**config.mk**
```make
export PLATFORM = ihp-sg13g2
export DESIGN_NAME = tle_ksched
export DESIGN_NICKNAME = d
export VERILOG_FILES = /design/src/rtl/tle_ksched.sv
export SDC_FILE = /design/constraint.sdc
export NUM_CORES = 1
export LEC_CHECK = 0
export ABC_AREA = 1
export BUFFER_PORTS_ARGS = -buffer_cell sg13g2_buf_2
export CORE_ASPECT_RATIO = 1.2
export CORE_MARGIN = 20
export CORE_UTILIZATION = 45
export CTS_CLUSTER_SIZE = 4
export DETAILED_ROUTE_END_ITERATION = 10
export PLACE_DENSITY = 0.76
export REMOVE_ABC_BUFFERS = 1
export SLEW_MARGIN = 30
export SYNTH_ARGS = -nofsm -noshare
export SYNTH_HDL_FRONTEND = slang
export SYNTH_SLANG_ARGS = --single-unit
```
**constraint.sdc**
```tcl
create_clock -name clk_i -period 2 [get_ports clk_i]
set_input_delay 0.2 -clock clk_i [delete_from_list [all_inputs] [get_ports clk_i]]
set_output_delay 0.2 -clock clk_i [all_outputs]
set_load 0.02 [all_outputs]
```
**src/rtl/tle_ksched.sv**
```systemverilog
// rtl/tle_ksched.sv - K-step scheduler: issues operand tiles, selects C source, routes D to feedback or output
module tle_ksched #(
  parameter int KCNT_W = 16
) (
  input  logic              clk_i,
  input  logic              rst_ni,
  input  logic              cmd_valid_i,
  output logic              cmd_ready_o,
  input  logic [KCNT_W-1:0] cmd_ktiles_i,
  input  logic              cmd_bias_i,
  input  logic              op_valid_i,
  output logic              op_ready_o,
  output logic              eng_valid_o,
  input  logic              eng_ready_i,
  output logic [1:0]        c_sel_o,
  input  logic              eng_valid_i,
  output logic              eng_ready_o,
  output logic              fb_we_o,
  output logic              res_valid_o,
  input  logic              res_ready_i,
  output logic [KCNT_W-1:0] tile_idx_o,
  output logic              busy_o,
  output logic              done_o,
  output logic              err_o
);

  typedef enum logic [1:0] {
    S_IDLE  = 2'd0,
    S_ISSUE = 2'd1,
    S_WAIT  = 2'd2
  } state_t;

  localparam logic [KCNT_W-1:0] ONE = KCNT_W'(1);

  state_t            state_q, state_d;
  logic [KCNT_W-1:0] remaining_q;
  logic [KCNT_W-1:0] tile_idx_q;
  logic              first_q;
  logic              bias_q;
  logic              done_q;
  logic              err_q;
  logic [1:0]        c_sel_q;
  logic              last_step;

  // remaining counts steps not yet issued, so zero in WAIT means the final D is in flight
  assign last_step  = (remaining_q == '0);
  assign tile_idx_o = tile_idx_q;
  assign busy_o     = (state_q != S_IDLE);
  assign done_o     = done_q;
  assign err_o      = err_q;

  always_comb begin
    state_d     = state_q;
    cmd_ready_o = 1'b0;
    op_ready_o  = 1'b0;
    eng_valid_o = 1'b0;
    c_sel_o     = 2'd0;
    eng_ready_o = 1'b0;
    fb_we_o     = 1'b0;
    res_valid_o = 1'b0;
    case (state_q)
      S_IDLE: begin
        cmd_ready_o = 1'b1;
        eng_ready_o = 1'b1;
        if (cmd_valid_i && (cmd_ktiles_i != '0)) state_d = S_ISSUE;
      end
      S_ISSUE: begin
        eng_valid_o = op_valid_i;
        op_ready_o  = eng_ready_i;
        c_sel_o     = first_q ? {1'b0, bias_q} : 2'd2;
        if (op_valid_i && eng_ready_i) state_d = S_WAIT;
      end
      S_WAIT: begin
        c_sel_o = c_sel_q;
        if (!last_step) begin
          eng_ready_o = 1'b1;
          fb_we_o     = eng_valid_i;
          if (eng_valid_i) state_d = S_ISSUE;
        end else begin
          res_valid_o = eng_valid_i;
          eng_ready_o = res_ready_i;
          if (eng_valid_i && res_ready_i) state_d = S_IDLE;
        end
      end
      default: state_d = S_IDLE;
    endcase
  end

  always_ff @(posedge clk_i or negedge rst_ni) begin
    if (!rst_ni) begin
      state_q     <= S_IDLE;
      remaining_q <= '0;
      tile_idx_q  <= '0;
      first_q     <= 1'b0;
      bias_q      <= 1'b0;
      done_q      <= 1'b0;
      err_q       <= 1'b0;
      c_sel_q     <= 2'd0;
    end else begin
      state_q <= state_d;
      done_q  <= 1'b0;
      err_q   <= 1'b0;
      case (state_q)
        S_IDLE: begin
          if (cmd_valid_i) begin
            if (cmd_ktiles_i == '0) begin
              err_q <= 1'b1;
            end else begin
              remaining_q <= cmd_ktiles_i;
              first_q     <= 1'b1;
              bias_q      <= cmd_bias_i;
              tile_idx_q  <= '0;
            end
          end
        end
        S_ISSUE: begin
          if (op_valid_i && eng_ready_i) begin
            remaining_q <= remaining_q - ONE;
            first_q     <= 1'b0;
            c_sel_q     <= c_sel_o;
          end
        end
        S_WAIT: begin
          if (!last_step && eng_valid_i) tile_idx_q <= tile_idx_q + ONE;
          if (last_step && eng_valid_i && res_ready_i) done_q <= 1'b1;
        end
        default: ;
      endcase
    end
  end

endmodule

```
==> results.cfg, run 1 <==
[global_route]
grt_pass1_wl_mm = 13.5
antenna_found_initial = 0
grt.overflow.total = 0
groute.usage.overall_pct = 6.35
first_global_vias = 2226
grt_max_degree = 9

[detailed_routing]
dr.pass1.iters = 4
avgRoutedWirePerCell_um = 21.4
drt_iter0_drc = 101
postRouteAntennaNets = 0
vias = 2289
route.detailed.drc = 0
finalWirelength_mm = 8.50
avgViaCountPerCell = 5.77

[synthesis]
yosysTopAreaCellShare_pct = 46.6
synth_top_area_cell = dfrbpq_1
ys_seq_area_share_pct = 46.6
ys_top_cells_by_area = dfrbpq_1 (47%), nand2_1 (11%), inv_1 (6.1%)
ys_warn_count = 1
synth.cell_area_sq_um = 4200
avgSynthCellArea_sq_um = 13.3
syn_inst = 315
ys_types = 24
ys_ff_latch = 40

[power]
p_total_mw = 2.58
leakagePower_nw = 270
peakVddDrop_v = 0.00542
p_per_area_nw_per_um2 = 519

[floorplanning]
num_tap_cells = 0
die_h_um = 146
die_area_sq_um = 18700
fp.dieW_um = 128
row_count = 27
core_area_sq_um = 8960
start_util_pct = 46.9
io-pin-count = 51

[sta]
drv_fanout = 0
min_period_over_period_pct = 97.9
hold_viol_final = 0
setup_violations = 0
max_slew.worst_pin.slew_ps = 290
finalMaxSlewViolations = 0
fin_skew_ps = 4.76
relSlewSlack_pct = 88.4
rsz0062_at_grt = yes
timing.fmax_ghz = 0.511
fin_crit_ps = 1960
whs_ps = 142

[setup_path]
cpMostUsedCell = nand3_1
cp_cell_sequence = nor2_2 > nand3_1 > nor3_2 > nand3_1 > nor3_2 > nand3_1 > nor3_2 > nand3_1 > nor2b_2 > buf_2
arrival_ps = 1760
cp.required_ps = 1800
endpoint_kind = primary output
worstSetupStartpointType = flip-flop
slowest_delay_ps = 200
path_class = reg -> out
crit_family = simple AND/OR/NAND/NOR gates
cp_slowest_cell = nand3_1
path_buf_inv = 1
worst-path-max-fanout = 5

[clock_network]
htreeDepth = 3
clk_pin_slew_ps = 40
cts_buffer_depth = 2
root_buffer = buf_4
cts_buffers = 9
cts_tree = built
clock_latency_ps = 230
clock-sinks = 40

[finish]
antennaDiodeCount = 0
fin_nets = 423
area_delta_synth_final_pct = 18.4
drive_gt1_share_pct = 18.4
fin_util_pct = 55.5
fin_area_sq_um = 4980

[run]
drv_cap = 0

[place]
routabilityCongestion = 0.517
io_buffers = 50
place_hpwl_mm = 6.90
placedInstanceArea_sq_um = 4750

[outcome]
status = completed

[min_path]
min_path_type = in -> reg
[per-stage QoR]
step	setup WS [ps]	TNS, ps	instances
after CTS	32.9	0	388
after global placement	289	0	379
final	42.4	0	397
after floorplan	-352	-3770	305
after global routing	-54.1	-367	397
after detailed placement	196	0	379
[power by group]
group          switching, mW  internal [mW]
Clock                  0.175          0.165
Combinational          0.494          0.273
Sequential            0.0962           1.38
Total                  0.765           1.82
[final cells by class]
type,instances,area (sq um)
Timing Repair Buffer,83,717
Inverter,47,258
Fill cell,522,3990
Clock buffer,9,131
Sequential cell,40,1960
Multi-Input combinational cell,218,1910
[cells in the mapped netlist]
cell	count
and2_1	2
nor3_1	22
nand2b_1	2
nor2_1	29
nand4_1	7
nor2b_1	5
mux2_1	1
buf_1	8
nor3_2	3
xnor2_1	2
dfrbpq_1	40
buf_4	1
a21oi_1	15
o21ai_1	26
nor2_2	1
and3_1	1
nand2_1	62
a22oi_1	3
nor4_1	5
nand2_2	2
inv_1	47
a21o_1	4
nand3_1	26
buf_2	1
[path summary, 6_finish.rpt]
check / from / end / slack, ps / depth (start not counted)
max in group asynchronous: rst_ni / tile_idx_o[1] / 1350 / 3
hold / removal: cmd_valid_i / err_o / 140 / 3
setup / recovery: remaining_q[1] / res_valid_o / 40 / 10
min in group asynchronous: rst_ni / remaining_q[1] / 170 / 1
hold reg to reg: c_sel_q[0] / c_sel_q[0] / 300 / 2
setup reg to reg: remaining_q[1] / tile_idx_o[13] / 80 / 14
[repair_timing]
item                                    CTS  global route
setup buffers                             0             9
hold buffers                              0             0
gates resized for setup                   0             7
endpoints found under the setup margin    0             3
[per-layer routing]
metal   up-vias  routed length (um)  track usage [%]
Metal4        0                 126                0
Metal2     1022                4640             16.0
Metal1     1232                   -                -
Metal3       35                3740             9.97
Metal5        -                   0                0
[tightest hold or removal path, delay by kind of cell]
family                 cells  cell delay, ps
buffers and inverters      2              90
and+or+nand+nor            1              40
[logic make-up (layout without fill, tap and decap cells)]
| logic type | after synthesis | in the layout | share of synthesized area (%) |
|---|---|---|---|
| compound gates | 48 | 48 | 10.8 |
| xor+xnor | 2 | 2 | 0.691 |
| buf+inv | 57 | 139 | 8.03 |
| flops | 40 | 40 | 46.6 |
| mux | 1 | 1 | 0.432 |
| simple gates | 167 | 167 | 33.4 |
[flip-flops by register name (all words and copies together), names as in the netlist]
name         cells
bias_q           1
c_sel_q          2
done_o           1
err_o            1
first_q          1
remaining_q     16
state_q          2
tile_idx_o      16
[placed cells by master, fill, tap and decap left out, types with 3 or more instances in the layout]
cell type,instances
buf_4,9
nor2b_1,4
nand3_1,26
nor3_1,22
nand2_1,62
buf_1,28
a21oi_1,15
nor3_2,3
inv_1,46
nor4_1,5
a21o_1,4
dfrbpq_1,39
a22oi_1,3
nor2_1,29
buf_2,54
o21ai_1,26
nand4_1,7
Note: power is estimated with default switching activity, not from simulation.
==> run 2, diff against run 1 <==
ABC_AREA = default   (was 1)
==> run 2 against run 1 <==
Worst hold slack lost 9.8 ps. Area after synthesis shrank 2.2%. Global-route usage grew 0.089 points. Total power down 1.2%. Register-to-register slack improved by 340 ps. Sequential power hardly changed. First-iteration DRC count increased by 21%. Critical path depth fell by 4. Clock power is essentially flat. Setup slack improved by 210 ps. Combinational power fell by 5.5%. Non-clock buffer count down 14. Critical path type unchanged. Largest cell class unchanged.
==> results.cfg, run 2 <==
[floorplanning]
row_count = 26
io-pin-count = 51
die_area_sq_um = 18400
core_area_sq_um = 8540
num_tap_cells = 0
fp.dieW_um = 127
die_h_um = 145
start_util_pct = 48.1

[setup_path]
arrival_ps = 1550
endpoint_kind = primary output
worst-path-max-fanout = 8
worstSetupStartpointType = flip-flop
path_class = reg -> out
rr_worst_depth = 6
cp.required_ps = 1800

[finish]
fillers = 490
antennaDiodeCount = 0
instances_no_fill = 333
mostFrequentLayoutCells = buf_2 (50), o21ai_1 (47), dfrbpq_1 (40)
area_delta_synth_final_pct = 14.8
drive_gt1_share_pct = 19.5
fin_nets = 359
final_common_cell = buf_2
fin_area_sq_um = 4710

[clock_network]
postCtsHoldBufs = 0
cts_buffers = 9
cts.repair.resized = 0
clock_latency_ps = 220
root_buffer = buf_4
clk_pin_slew_ps = 40
cts_tree = built
clock-sinks = 40
cts_setup_buffers = 0
cts_buffer_depth = 2
htreeDepth = 3

[sta]
setup_ws_ps = 253
hold_viol_final = 0
fin_crit_ps = 1750
max_slew.worst_pin.slew_ps = 327
min_period_over_period_pct = 87.3
setup_violations = 0
fin_skew_ps = 4.33
fin_setup_tns_ps = 0
timing.fmax_ghz = 0.572
drv_fanout = 0
finalMaxSlewViolations = 0
rsz0062_at_grt = no
relSlewSlack_pct = 87.0

[outcome]
status = completed

[synthesis]
synth.most_common_cell = o21ai_1
synth_top_area_cell = dfrbpq_1
ys_types = 29
ys_warn_count = 1
synthTopCellsByCount = o21ai_1 (47), dfrbpq_1 (40), a21oi_1 (23), inv_1 (23), nor2_1 (18)
synthFlopType = dfrbpq_1
syn_inst = 268
synth.cell_area_sq_um = 4110
ys_ff_latch = 40
ys_top_cells_by_area = dfrbpq_1 (48%), o21ai_1 (10%), a21oi_1 (5.1%)
ys_seq_area_share_pct = 47.7
yosysTopAreaCellShare_pct = 47.7
avgSynthCellArea_sq_um = 15.3

[place]
place_hpwl_mm = 6.70
io_buffers = 50
dpl_worst_slack_ps = 462
dp_cells = 324
routabilityCongestion = 0.484
placedInstanceArea_sq_um = 4580

[detailed_routing]
vias = 2191
wl_metal2_mm = 4.80
route.detailed.drc = 0
metal3_length_mm = 3.33
drt_iter0_drc = 122
avgViaCountPerCell = 6.58
dr.pass1.iters = 4
finalWirelength_mm = 8.45
avgRoutedWirePerCell_um = 25.4
wl_metal4_um = 311
postRouteAntennaNets = 0

[run]
drv_cap = 0

[min_path]
hold_depth = 3
min_path_type = in -> reg

[global_route]
grt_pass1_wl_mm = 13.2
groute.usage.overall_pct = 6.44
first_global_vias = 2097
antenna_found_initial = 0
grt_max_degree = 9
grt.overflow.total = 0

[power]
peakVddDrop_v = 0.00456
leakagePower_nw = 260
p_per_area_nw_per_um2 = 541
run 2: cell types whose count changed in the layout (fill, tap and decap cells not counted), moves of 4 or more:
cell,change
a22oi_1,+6
nand3_1,-19
buf_1,-9
inv_1,-23
o21ai_1,+21
buf_2,-4
nor3_1,-16
nand2_1,-49
nor2_1,-11
mux2_1,+6
and2_1,+10
a21oi_1,+8
or3_1,+7
run 2: layer usage:
| layer | share of wire [%] | global-route usage (%) | vias to the layer above |
|---|---|---|---|
| Metal3 | 39 | 8.85 | 62 |
| Metal4 | 3.7 | 0 | 0 |
| Metal2 | 57 | 17.9 | 1014 |
| Metal5 | 0 | 0 | - |
| Metal1 | - | - | 1115 |
run 2: critical path, stage by stage (launching register included):
cell and delay [ps]:
dfrbpq_1 220, or4_1 280, nor4_2 320, nand2_1 220, nor2_1 90, a21oi_1 80, buf_2 110
run 2: metrics by stage:
step	util [%]	power (mW)	hold WS [ps]
2_1_floorplan	-	1.94	269
3_3_place_gp	53.7	2.20	287
3_5_place_dp	53.7	2.22	294
4_1_cts	55.2	2.56	122
5_1_grt	55.2	2.69	117
6_report	55.2	2.55	132
run 2: final cells by class:
class / count / area (sq um) / share of cell area [%]
repair buffers: 69 / 591 / 12.5
clock buffers: 9 / 131 / 2.77
inverters: 24 / 132 / 2.81
multi-input cells: 191 / 1900 / 40.3
flip-flops and latches: 40 / 1960 / 41.6
run 2: cells by family after synthesis:
group,count (synthesis),synth area share [%]
simple gates,99,23.4
compound gates,85,19.7
flops,40,47.7
buf+inv,37,6.05
mux,7,3.09
run 2: path summary, 6_finish.rpt:
| kind | start | endpoint | slack (ps) |
|---|---|---|---|
| hold / removal | cmd_valid_i | err_o | 130 |
| max in group asynchronous | rst_ni | remaining_q[10] | 1470 |
| setup reg to reg | remaining_q[3] | tile_idx_o[15] | 420 |
| hold reg to reg | remaining_q[12] | remaining_q[12] | 310 |
| min in group asynchronous | rst_ni | c_sel_q[0] | 210 |
| setup / recovery | remaining_q[3] | eng_ready_o | 250 |
run 2: power breakdown:
group,internal (mW),switching (mW)
clock network,0.165,0.175
logic,0.271,0.453
registers,1.36,0.124
